$ cat src/rtl/mem_access_unit.sv
// mem_access_unit: big-endian load/store initiator for a 32-bit data memory.
// Optional: define MEM_ALIGN_CHECK_EN to fault misaligned half/word accesses.
module mem_access_unit #(
    parameter int MEM_BYTES = 44
) (
    input  logic        clk,
    input  logic        rst,
    input  logic        req_valid,
    output logic        req_ready,
    input  logic        req_write,
    input  logic [1:0]  req_size,
    input  logic        req_signed,
    input  logic [31:0] req_addr,
    input  logic [31:0] req_wdata,
    output logic        resp_valid,
    input  logic        resp_ready,
    output logic [31:0] resp_rdata,
    output logic        resp_fault,
    output logic [31:0] mem_addr,
    output logic [31:0] mem_wdata,
    output logic        mem_read,
    output logic        mem_write,
    input  logic [31:0] mem_rdata
);

    typedef enum logic [1:0] {IDLE, READ, WRITE, RESP} state_t;

    state_t      state, state_nx;
    logic        r_write, r_signed;
    logic [1:0]  r_size;
    logic [31:0] r_addr, r_wdata, r_word;
    logic [31:0] aligned, lane, ext, mask, merged;
    logic [4:0]  shift;
    logic        acc_fault;
    logic [32:0] range_end;

    // Fault decision taken on the live request fields at accept time
    always_comb begin
        if (req_size == 2'b10)
            range_end = {1'b0, req_addr};
        else
            range_end = {1'b0, req_addr[31:2], 2'b00};
        range_end = range_end + 33'd3;
        acc_fault = (req_size == 2'b11) ||
                    (range_end > 33'(MEM_BYTES - 1));
`ifdef MEM_ALIGN_CHECK_EN
        if (req_size == 2'b10 && req_addr[1:0] != 2'b00)
            acc_fault = 1'b1;
        if (req_size == 2'b01 && req_addr[0])
            acc_fault = 1'b1;
`endif
    end

    // Big-endian lane position, load extension and store merge
    always_comb begin
        aligned = {r_addr[31:2], 2'b00};
        shift   = 5'd0;
        if (r_size == 2'b00)
            shift = {~r_addr[1:0], 3'b000};
        else if (r_size == 2'b01)
            shift = {~r_addr[1], 4'b0000};
        lane = mem_rdata >> shift;
        case (r_size)
            2'b00:   ext = {{24{r_signed & lane[7]}}, lane[7:0]};
            2'b01:   ext = {{16{r_signed & lane[15]}}, lane[15:0]};
            default: ext = lane;
        endcase
        if (r_size == 2'b00)
            mask = 32'h0000_00ff;
        else
            mask = 32'h0000_ffff;
        merged = (r_word & ~(mask << shift)) |
                 ((r_wdata & mask) << shift);
    end

    // State register
    always_ff @(posedge clk or posedge rst) begin
        if (rst)
            state <= IDLE;
        else
            state <= state_nx;
    end

    // Next state and memory/handshake strobes
    always_comb begin
        state_nx   = state;
        req_ready  = 1'b0;
        resp_valid = 1'b0;
        mem_read   = 1'b0;
        mem_write  = 1'b0;
        mem_addr   = 32'd0;
        mem_wdata  = 32'd0;
        case (state)
            IDLE: begin
                req_ready = 1'b1;
                if (req_valid) begin
                    if (acc_fault)
                        state_nx = RESP;
                    else if (!req_write || req_size != 2'b10)
                        state_nx = READ;
                    else
                        state_nx = WRITE;
                end
            end
            READ: begin
                mem_read = 1'b1;
                mem_addr = (r_size == 2'b10) ? r_addr : aligned;
                state_nx = r_write ? WRITE : RESP;
            end
            WRITE: begin
                mem_write = 1'b1;
                mem_addr  = (r_size == 2'b10) ? r_addr : aligned;
                mem_wdata = (r_size == 2'b10) ? r_wdata : merged;
                state_nx  = RESP;
            end
            default: begin
                resp_valid = 1'b1;
                if (resp_ready)
                    state_nx = IDLE;
            end
        endcase
    end

    // Request capture, read-word capture and response registers
    always_ff @(posedge clk or posedge rst) begin
        if (rst) begin
            r_write    <= 1'b0;
            r_signed   <= 1'b0;
            r_size     <= 2'b00;
            r_addr     <= 32'd0;
            r_wdata    <= 32'd0;
            r_word     <= 32'd0;
            resp_rdata <= 32'd0;
            resp_fault <= 1'b0;
        end else begin
            case (state)
                IDLE: begin
                    if (req_valid) begin
                        r_write    <= req_write;
                        r_signed   <= req_signed;
                        r_size     <= req_size;
                        r_addr     <= req_addr;
                        r_wdata    <= req_wdata;
                        resp_rdata <= 32'd0;
                        resp_fault <= acc_fault;
                    end
                end
                READ: begin
                    r_word <= mem_rdata;
                    if (!r_write)
                        resp_rdata <= ext;
                end
                default: ;
            endcase
        end
    end

endmodule

$ cat config.mk
export PLATFORM = ihp-sg13g2
export DESIGN_NAME = mem_access_unit
export DESIGN_NICKNAME = d
export VERILOG_FILES = /design/src/rtl/mem_access_unit.sv
export SDC_FILE = /design/constraint.sdc
export NUM_CORES = 1
export LEC_CHECK = 0
export BUFFER_PORTS_ARGS = -buffer_cell sg13g2_buf_4
export CORE_MARGIN = 30
export CORE_UTILIZATION = 54
export DETAILED_ROUTE_END_ITERATION = 7
export GPL_ROUTABILITY_DRIVEN = 0
export GPL_TIMING_DRIVEN = 1
export PLACE_DENSITY = 0.9
export SLEW_MARGIN = 30
export SYNTH_ARGS = -nofsm -noshare
export SYNTH_HDL_FRONTEND = slang
export SYNTH_SLANG_ARGS = --single-unit
export TNS_END_PERCENT = 5
$ cat constraint.sdc
create_clock -name clk -period 3.04 [get_ports clk]
set_input_delay 0.152 -clock clk [delete_from_list [all_inputs] [get_ports clk]]
set_output_delay 0.152 -clock clk [all_outputs]
set_load 0.02 [all_outputs]
==> results of run 1 <==
## registers in the layout (all words and copies together) (netlist names), 2 cells and up
register and cells:
r_size 2, resp_rdata 32, state 2, r_addr 32
r_word 32, r_wdata 32
## kinds of logic (layout without fill, tap and decap cells)
logic type	after synthesis	after routing	synth area share (%)
AND/OR/NAND/NOR	206	206	14.44
AO/OA/AOI/OAI	146	146	11.78
flip-flops	135	135	52.75
multiplexers	107	107	16.77
buffers and inverters	77	454	4.139
XOR/XNOR	1	1	0.1158
## final cells by class
class / instances / area [um^2]
Clock buffer: 49 / 1504
Clock inverter: 7 / 38.10
Fill cell: 718 / 4208
Inverter: 27 / 147.0
Multi-Input combinational cell: 460 / 5405
Sequential cell: 135 / 6613
Timing Repair Buffer: 371 / 5019
## metrics by stage
step	hold WS, ns	area, um^2	setup WS [ns]	utilization (%)
after floorplan	0.2354	12540	0.3743	-
after global routing	0.001357	18730	0.6833	81.65
after global placement	0.2710	15670	1.366	68.31
after detailed placement	0.2761	15670	1.267	68.31
after CTS	0.0007060	18690	0.8702	81.51
final	0.008552	18730	0.8153	81.65
## tightest hold or removal path: cells and delay by family
| family | cells | cell delay [ns] |
|---|---|---|
| AO/OA/AOI/OAI | 1 | 0.07 |
| buffers and inverters | 2 | 0.12 |
## report_power, final
| group | switching (W) | total [W] | internal (W) |
|---|---|---|---|
| combinational | 0.00186 | 0.00350 | 0.00164 |
| sequential | 0.000388 | 0.00392 | 0.00353 |
| clock | 0.000699 | 0.00226 | 0.00157 |
## metal layers
metal   track usage, %  vias to the layer above
Metal5               0                        -
Metal4           1.906                       16
Metal3           16.50                      451
Metal2           30.90                     3460
Metal1               -                     3239
## cell usage in the layout, fill, tap and decap left out, types with 2 or more instances in the layout
cell,instances
or2_1,6
buf_1,73
nand3_1,7
a22oi_1,9
mux2_1,98
o21ai_1,51
a221oi_1,13
a21o_1,18
buf_4,204
buf_8,33
nand3b_1,3
nor2_1,34
and2_1,35
dfrbpq_1,135
or4_1,2
and3_1,5
nand2b_1,7
nor2b_1,7
mux4_1,8
nor3_1,13
a21oi_1,55
nor4_1,4
inv_1,34
dlygate4sd3_1,93
buf_16,16
nand2_1,63
or3_1,7
nand4_1,10
## final timing paths
kind	startpoint	slack, ns	end
max	state[0]	0.82	mem_read
min	req_addr[28]	0.009	r_addr[28]
max reg2reg	r_size[1]	1.14	resp_rdata[29]
min reg2reg	r_addr[10]	0.29	r_addr[10]
max in group asynchronous	rst	1.95	r_wdata[12]
min in group asynchronous	rst	0.15	r_addr[31]
==> results.json, run 1 <==
{
  "outcome": "finished, violations left",
  "violations": "fanout limit",
  "setup_violations": 0,
  "ir_worst_vdd_v": 0.007017,
  "maxCapViolCount": 0,
  "yosys-top-cells-count": "135 x dfrbpq_1, 98 x mux2_1, 63 x nand2_1, 55 x a21oi_1, 51 x o21ai_1",
  "fin_setup_tns_ns": 0,
  "synth_top_area_cell": "dfrbpq_1",
  "synthesis.area_um2": 12540,
  "dr.max_layer_used": "Metal5",
  "yosys.area.top_type_share_pct": 52.75,
  "cp-end-kind": "output pin",
  "syn_nets": 776,
  "dr_wl_metal4_um": 3949,
  "fmax_ghz": 0.4495,
  "holdBufCountCts": 91,
  "wl_metal3_um": 16210,
  "ys_warn_count": 1,
  "synth.distinct_cells": 30,
  "drv_slew": 0,
  "cp_slowest_cell": "nor2b_1",
  "slew_headroom_pct": 81.12,
  "ff2ff_path_depth": 10,
  "grt_max_degree": 17,
  "ys.flop_type": "dfrbpq_1",
  "die_area_um2": 45100,
  "crit_family": "buffers and inverters",
  "grt_antenna_before_repair": 0,
  "die_y_um": 212.4,
  "wl_per_cell_um": 39.57,
  "core_area_um2": 22930,
  "finalWirelength_um": 41510,
  "hold_depth": 3,
  "grt_setup_unrepaired": "false",
  "start_kind": "flip-flop",
  "track_usage_pct": 11.87,
  "diodes": 0,
  "die-width_um": 212.4,
  "powerDensity_nw_per_um2": 517.2,
  "slowest_delay_ns": 0.28,
  "first_pass_iters": 5,
  "boundaryPins": 205,
  "cts_setup_buffers": 0,
  "drive_above_1_share_pct": 24.59,
  "critical_path.max_fanout": 7,
  "nNetsFinal": 1148,
  "leakage_nw": 484.3,
  "drcViolationCount": 0,
  "hold_viol": 0,
  "metal2_length_um": 21320,
  "worstPathRequired_ns": 2.89,
  "power_w": 0.009686,
  "syn_to_final_growth_pct": 49.36,
  "cp_num_buf_inv": 6,
  "synth_area_leaders": "dfrbpq_1 53%, mux2_1 14%, a21oi_1 4.0%",
  "drv_fanout": 1,
  "arrival_ns": 2.07,
  "drt_iter0_markers": 542,
  "grt_overflow": 0,
  "finClkSkew_ns": 0.01566,
  "vias_per_cell": 6.831,
  "yosys_register_bits": 135,
  "grt_pass1_wl_um": 58880,
  "grt_pass1_vias": 7035,
  "yosysMostFrequentCell": "dfrbpq_1",
  "dpl.cell_count": 900,
  "clockBufferDepth": 3,
  "path_clk_slew_ns": 0.03,
  "vias": 7166,
  "final_cells": 1049,
  "portBuffers": 204,
  "core.rowCount": 40,
  "critPathKind": "flip-flop to output pin",
  "cts.sinks": 135,
  "synth_seq_area_share_pct": 52.75,
  "cts_root_buf": "buf_8",
  "n_tap_cell": 0,
  "avgSynthCellArea_um2": 18.66,
  "hold_class": "primary input to flip-flop",
  "syn_inst": 672,
  "insertion_delay_ns": 0.37,
  "fin_crit_ns": 2.225,
  "ant_nets": 0,
  "initial_core_util_pct": 54.67,
  "cts.htree.levels": 5,
  "crit_top_cell": "buf_1",
  "cts_resized": 0,
  "cts_made_buffers": 49,
  "cts_tree": "built",
  "hpwlAfterDp_um": 27570,
  "fin_crit_sh_pct": 73.18,
  "cp.depth": 7,
  "worst_slew_pin_slew_ns": 0.4735,
  "path_cells": "nor2b_1, buf_1, buf_1, buf_1, buf_1, buf_1, buf_4"
}
No activity file was read; power rests on OpenSTA's default activity.
==> run 2, diff against run 1 <==
--- a/config.mk
+++ b/config.mk
@@ -7,11 +7,11 @@
 export LEC_CHECK = 0
 export BUFFER_PORTS_ARGS = -buffer_cell sg13g2_buf_4
 export CORE_MARGIN = 30
-export CORE_UTILIZATION = 54
+export CORE_UTILIZATION = 48
 export DETAILED_ROUTE_END_ITERATION = 7
 export GPL_ROUTABILITY_DRIVEN = 0
 export GPL_TIMING_DRIVEN = 1
-export PLACE_DENSITY = 0.9
+export PLACE_DENSITY = 0.85
 export SLEW_MARGIN = 30
 export SYNTH_ARGS = -nofsm -noshare
 export SYNTH_HDL_FRONTEND = slang
==> constraint.sdc (replaced) <==
create_clock -name clk -period 2 [get_ports clk]
set_input_delay 0.1 -clock clk [delete_from_list [all_inputs] [get_ports clk]]
set_output_delay 0.1 -clock clk [all_outputs]
set_load 0.02 [all_outputs]
==> results.json, run 2 (synthesized netlist as in run 1, its figures left out) <==
{
  "grt_antenna_before_repair": 0,
  "critical_path.max_fanout": 8,
  "cts.htree.levels": 5,
  "worstPathRequired_ns": 1.90,
  "cts.sinks": 135,
  "maxCapViolCount": 0,
  "comb_power_share_pct": 36.1,
  "insertion_delay_ns": 0.37,
  "dp_slack_ns": 0.4273,
  "arrival_ns": 1.80,
  "regToRegStartpoint": "r_size[1]",
  "outcome": "finished, violations left",
  "portBuffers": 204,
  "ir_worst_vdd_v": 0.008770,
  "design_area_um2": 18990,
  "hold_viol": 0,
  "switchingPower_w": 0.004284,
  "crit_start": "r_size[1]",
  "powerDensity_nw_per_um2": 768.0,
  "n_tap_cell": 0,
  "clockBufferDepth": 3,
  "grt_pass1_wl_um": 56250,
  "die-width_um": 221.6,
  "syn_to_final_growth_pct": 51.48,
  "p_int_w": 0.01030,
  "layout_commonest_cell": "buf_4",
  "core_area_um2": 25600,
  "dr_wl_metal4_um": 2829,
  "power_w": 0.01459,
  "finalWirelength_um": 39080,
  "setup_slack_ns": 0.1008,
  "boundaryPins": 205,
  "fin_crit_ns": 1.899,
  "first_pass_iters": 5,
  "mostFrequentLayoutCells": "205 x buf_4, 135 x dfrbpq_1, 103 x dlygate4sd3_1",
  "p_seq_share_pct": 40.5,
  "slew_headroom_pct": 84.51,
  "drive_above_1_share_pct": 25.30,
  "hpwlAfterDp_um": 28030,
  "cp-end-kind": "output pin",
  "start_kind": "flip-flop",
  "path_clk_slew_ns": 0.03,
  "swShare_pct": 29.37,
  "setup_violations": 0,
  "diodes": 0,
  "finClkSkew_ns": 0.005155,
  "drv_fanout": 1,
  "place_area_um2": 15710,
  "grt_max_degree": 17,
  "initial_core_util_pct": 48.97,
  "nNetsFinal": 1166,
  "ant_nets": 0,
  "leakage_nw": 627.0,
  "cts_root_buf": "buf_8",
  "track_usage_pct": 10.43,
  "die_area_um2": 49110,
  "critPathKind": "flip-flop to output pin",
  "cts_tree": "built",
  "fillers": 971,
  "core.rowCount": 42,
  "hp-start": "req_valid",
  "fmax_ghz": 0.5265,
  "wl_metal3_um": 16130,
  "grt_overflow": 0,
  "metal2_length_um": 20120,
  "violations": "fanout limit",
  "drv_slew": 0,
  "vias": 6974,
  "wl_per_cell_um": 36.62,
  "power.share.clock_pct": 23.4,
  "cts_made_buffers": 49,
  "worst_slew_pin_slew_ns": 0.3884,
  "drcViolationCount": 0,
  "fin_crit_sh_pct": 94.96,
  "grt_pass1_vias": 6968,
  "drt_iter0_markers": 495,
  "vias_per_cell": 6.536,
  "hold_class": "primary input to flip-flop",
  "die_y_um": 221.6
}
## run 2: worst max-delay path: stages (launching register included)
cell	delay [ns]
dfrbpq_1	0.23
nor2b_1	0.37
buf_1	0.21
buf_1	0.19
a221oi_1	0.10
a21oi_1	0.15
nor2_2	0.08
buf_4	0.10
## run 2: power by group through the flow
| stage | Clock [W] | Sequential (W) | Combinational, W |
|---|---|---|---|
| global placement | 0 | 0.00588 | 0.00482 |
| floorplan | 0 | 0.00580 | 0.00290 |
| global route | 0.00355 | 0.00600 | 0.00563 |
| CTS | 0.00340 | 0.00589 | 0.00511 |
| detailed placement | 0 | 0.00590 | 0.00491 |
| finish | 0.00342 | 0.00590 | 0.00527 |
## run 2: final timing paths
| path | to | slack [ns] | cells past startpoint |
|---|---|---|---|
| min in group asynchronous | r_wdata[16] | 0.37 | 3 |
| max | mem_wdata[25] | 0.10 | 7 |
| min reg2reg | r_addr[14] | 0.28 | 2 |
| max in group asynchronous | resp_rdata[0] | 0.92 | 6 |
| min | r_addr[10] | 0.03 | 3 |
| max reg2reg | resp_rdata[30] | 0.26 | 9 |
## run 2: repair_timing
| item | CTS | global route |
|---|---|---|
| endpoints found under the setup margin | 0 | 25 |
| endpoints found under the hold margin | 109 | 0 |
| hold buffers | 103 | 0 |
| setup buffers | 0 | 4 |
| resized for setup | 0 | 6 |
## run 2: routing by layer
| layer | vias up | share of wire [%] | global-route usage (%) |
|---|---|---|---|
| Metal5 | - | 0.0051 | 0 |
| Metal1 | 3286 | - | - |
| Metal3 | 374 | 41 | 15.17 |
| Metal2 | 3312 | 51 | 27.28 |
| Metal4 | 2 | 7.2 | 0.6428 |
## run 2: per-stage QoR
step / utilization [%] / instances / TNS [ns] / hold slack (ns)
after global placement: 61.35 / 904 / 0 / 0.2681
after floorplan: - / 672 / 0 / 0.1834
after CTS: 73.94 / 1063 / 0 / 0.007279
after global routing: 74.17 / 1067 / -0.007555 / 0.02840
after detailed placement: 61.35 / 904 / 0 / 0.2690
final: 74.17 / 1067 / 0 / 0.02590
## run 2: final cells by class
cell class              instances  area (um^2)  area share (%)
multi-input cells             460         5431           28.59
clock buffers                  49         1504           7.920
flip-flops and latches        135         6613           34.82
clock inverters                 7        38.10          0.2006
repair buffers                389         5256           27.68
inverters                      27        148.8          0.7834
==> run 3, diff against run 2 <==
--- a/config.mk
+++ b/config.mk
@@ -7,11 +7,12 @@
 export LEC_CHECK = 0
 export BUFFER_PORTS_ARGS = -buffer_cell sg13g2_buf_4
 export CORE_MARGIN = 30
-export CORE_UTILIZATION = 48
+export CORE_UTILIZATION = 54
+export CTS_CLUSTER_DIAMETER = 200
 export DETAILED_ROUTE_END_ITERATION = 7
 export GPL_ROUTABILITY_DRIVEN = 0
 export GPL_TIMING_DRIVEN = 1
-export PLACE_DENSITY = 0.85
+export PLACE_DENSITY = 0.9
 export SLEW_MARGIN = 30
 export SYNTH_ARGS = -nofsm -noshare
 export SYNTH_HDL_FRONTEND = slang
==> constraint.sdc (replaced) <==
create_clock -name clk -period 1.85 [get_ports clk]
set_input_delay 0.0925 -clock clk [delete_from_list [all_inputs] [get_ports clk]]
set_output_delay 0.0925 -clock clk [all_outputs]
set_load 0.02 [all_outputs]
==> results.json, run 3 (synthesized netlist as in run 1, its figures left out) <==
{
  "outcome": "finished, violations left",
  "violations": "fanout limit",
  "p_seq_share_pct": 39.9,
  "fillers": 669,
  "fin_crit_sh_pct": 99.71,
  "switchingPower_w": 0.005064,
  "fin_setup_tns_ns": 0,
  "cp_num_buf_inv": 5,
  "drv_slew": 0,
  "fin_crit_ns": 1.845,
  "hpwlAfterDp_um": 27740,
  "grt_antenna_before_repair": 0,
  "swShare_pct": 31.27,
  "layout_commonest_cell": "buf_4",
  "vias_per_cell": 7.092,
  "grt_max_degree": 17,
  "drt_iter0_markers": 820,
  "maxCapViolCount": 0,
  "crit_family": "buffers and inverters",
  "slew_headroom_pct": 82.13,
  "syn_to_final_growth_pct": 51.69,
  "initial_core_util_pct": 54.67,
  "metal2_length_um": 22070,
  "p_int_w": 0.01113,
  "worst_slew_pin_slew_ns": 0.4480,
  "hold_class": "primary input to flip-flop",
  "ff_latch_area_um2": 6613,
  "cp_slowest_cell": "dlygate4sd3_1",
  "final_cells": 1069,
  "core.rowCount": 40,
  "boundaryPins": 205,
  "n_tap_cell": 0,
  "hold_viol": 0,
  "drv_fanout": 1,
  "critical_path.max_fanout": 5,
  "finClkSkew_ns": 0.01171,
  "finalWirelength_um": 44600,
  "power.share.clock_pct": 23.1,
  "clockBufferDepth": 3,
  "ant_nets": 0,
  "grt_overflow": 0,
  "core_area_um2": 22930,
  "grt_setup_unrepaired": "true",
  "wl_per_cell_um": 41.72,
  "ir_worst_vdd_v": 0.008517,
  "cts.htree.levels": 5,
  "dpl.cell_count": 905,
  "start_kind": "primary input",
  "die_area_um2": 45100,
  "path_cells": "dlygate4sd3_1, buf_4, nand4_1, buf_4, nor4_2, buf_2, nand4_1, a221oi_1, and4_2, a221oi_1, dlygate4sd3_1",
  "mostFrequentLayoutCells": "206 x buf_4, 135 x dfrbpq_1, 103 x dlygate4sd3_1",
  "dp_slack_ns": 0.2953,
  "dr_wl_metal4_um": 5202,
  "die_y_um": 212.4,
  "drive_above_1_share_pct": 25.54,
  "cts_root_buf": "buf_8",
  "leakage_nw": 477.3,
  "grt_pass1_vias": 7429,
  "setup_violations": 0,
  "setup_slack_ns": 0.005414,
  "vias": 7581,
  "comb_power_share_pct": 37.0,
  "diodes": 0,
  "place_area_um2": 15710,
  "die-width_um": 212.4,
  "power_w": 0.01619,
  "path_clk_slew_ns": 0.02,
  "fmax_ghz": 0.5421,
  "slowest_delay_ns": 0.40,
  "wl_metal3_um": 17260,
  "cts.sinks": 135,
  "critPathKind": "primary input to flip-flop",
  "design_area_um2": 19020,
  "track_usage_pct": 12.92,
  "drcViolationCount": 0,
  "cts_tree": "built",
  "portBuffers": 204,
  "first_pass_iters": 4,
  "cp-end-kind": "flip-flop",
  "arrival_ns": 2.09,
  "nNetsFinal": 1168,
  "insertion_delay_ns": 0.37,
  "powerDensity_nw_per_um2": 851.5,
  "cts_made_buffers": 49,
  "grt_pass1_wl_um": 63560,
  "multi_input_area_um2": 5434,
  "worstPathRequired_ns": 2.09
}
## run 3: area by class of cell
cell class | instances | share of cell area (%)
clock buffers | 49 | 7.909
clock inverters | 7 | 0.2003
inverters | 27 | 0.7823
multi-input cells | 460 | 28.57
flip-flops and latches | 135 | 34.77
repair buffers | 391 | 27.76
## run 3: tightest hold or removal path, stage by stage
cell and delay [ns]:
buf_4 0.06, nand2_1 0.12, o21ai_1 0.09
## run 3: worst paths after layout
check / startpoint / endpoint / slack (ns) / cells past startpoint
setup / recovery: req_addr[5] / state[1] / 0.005 / 11
hold / removal: req_valid / resp_fault / 0.05 / 3
max in group asynchronous: rst / resp_rdata[28] / 0.74 / 6
hold reg to reg: r_addr[14] / r_addr[14] / 0.29 / 2
setup reg to reg: r_size[1] / resp_rdata[24] / 0.06 / 7
min in group asynchronous: rst / r_word[17] / 0.36 / 3
## run 3: timing repair
item | CTS | global route
hold buffers | 103 | 0
setup buffers | 0 | 5
resized for setup | 3 | 6
pin swaps | 0 | 2
setup endpoints to repair | 8 | 46
endpoints found under the hold margin | 109 | 0
## run 3: metal layers
metal	track usage [%]	up-vias	part of all wire (%)
Metal1	-	3282	-
Metal2	33.47	3684	49
Metal3	17.51	595	39
Metal4	2.800	20	12
Metal5	0	-	0.16
## run 3: power groups by stage
stage	clock [W]	sequential, W	combinational, W
finish	0.00375	0.00646	0.00599
global route	0.00387	0.00653	0.00632
CTS	0.00368	0.00638	0.00567
detailed placement	0	0.00637	0.00530
global placement	0	0.00634	0.00518
floorplan	0	0.00627	0.00314
## run 3: metrics by stage
stage,hold slack [ns],util [%]
3_3_place_gp,0.2590,68.49
3_5_place_dp,0.2585,68.49
6_report,0.04611,82.93
4_1_cts,0.01585,82.58
2_1_floorplan,0.1759,-
5_1_grt,0.04852,82.93
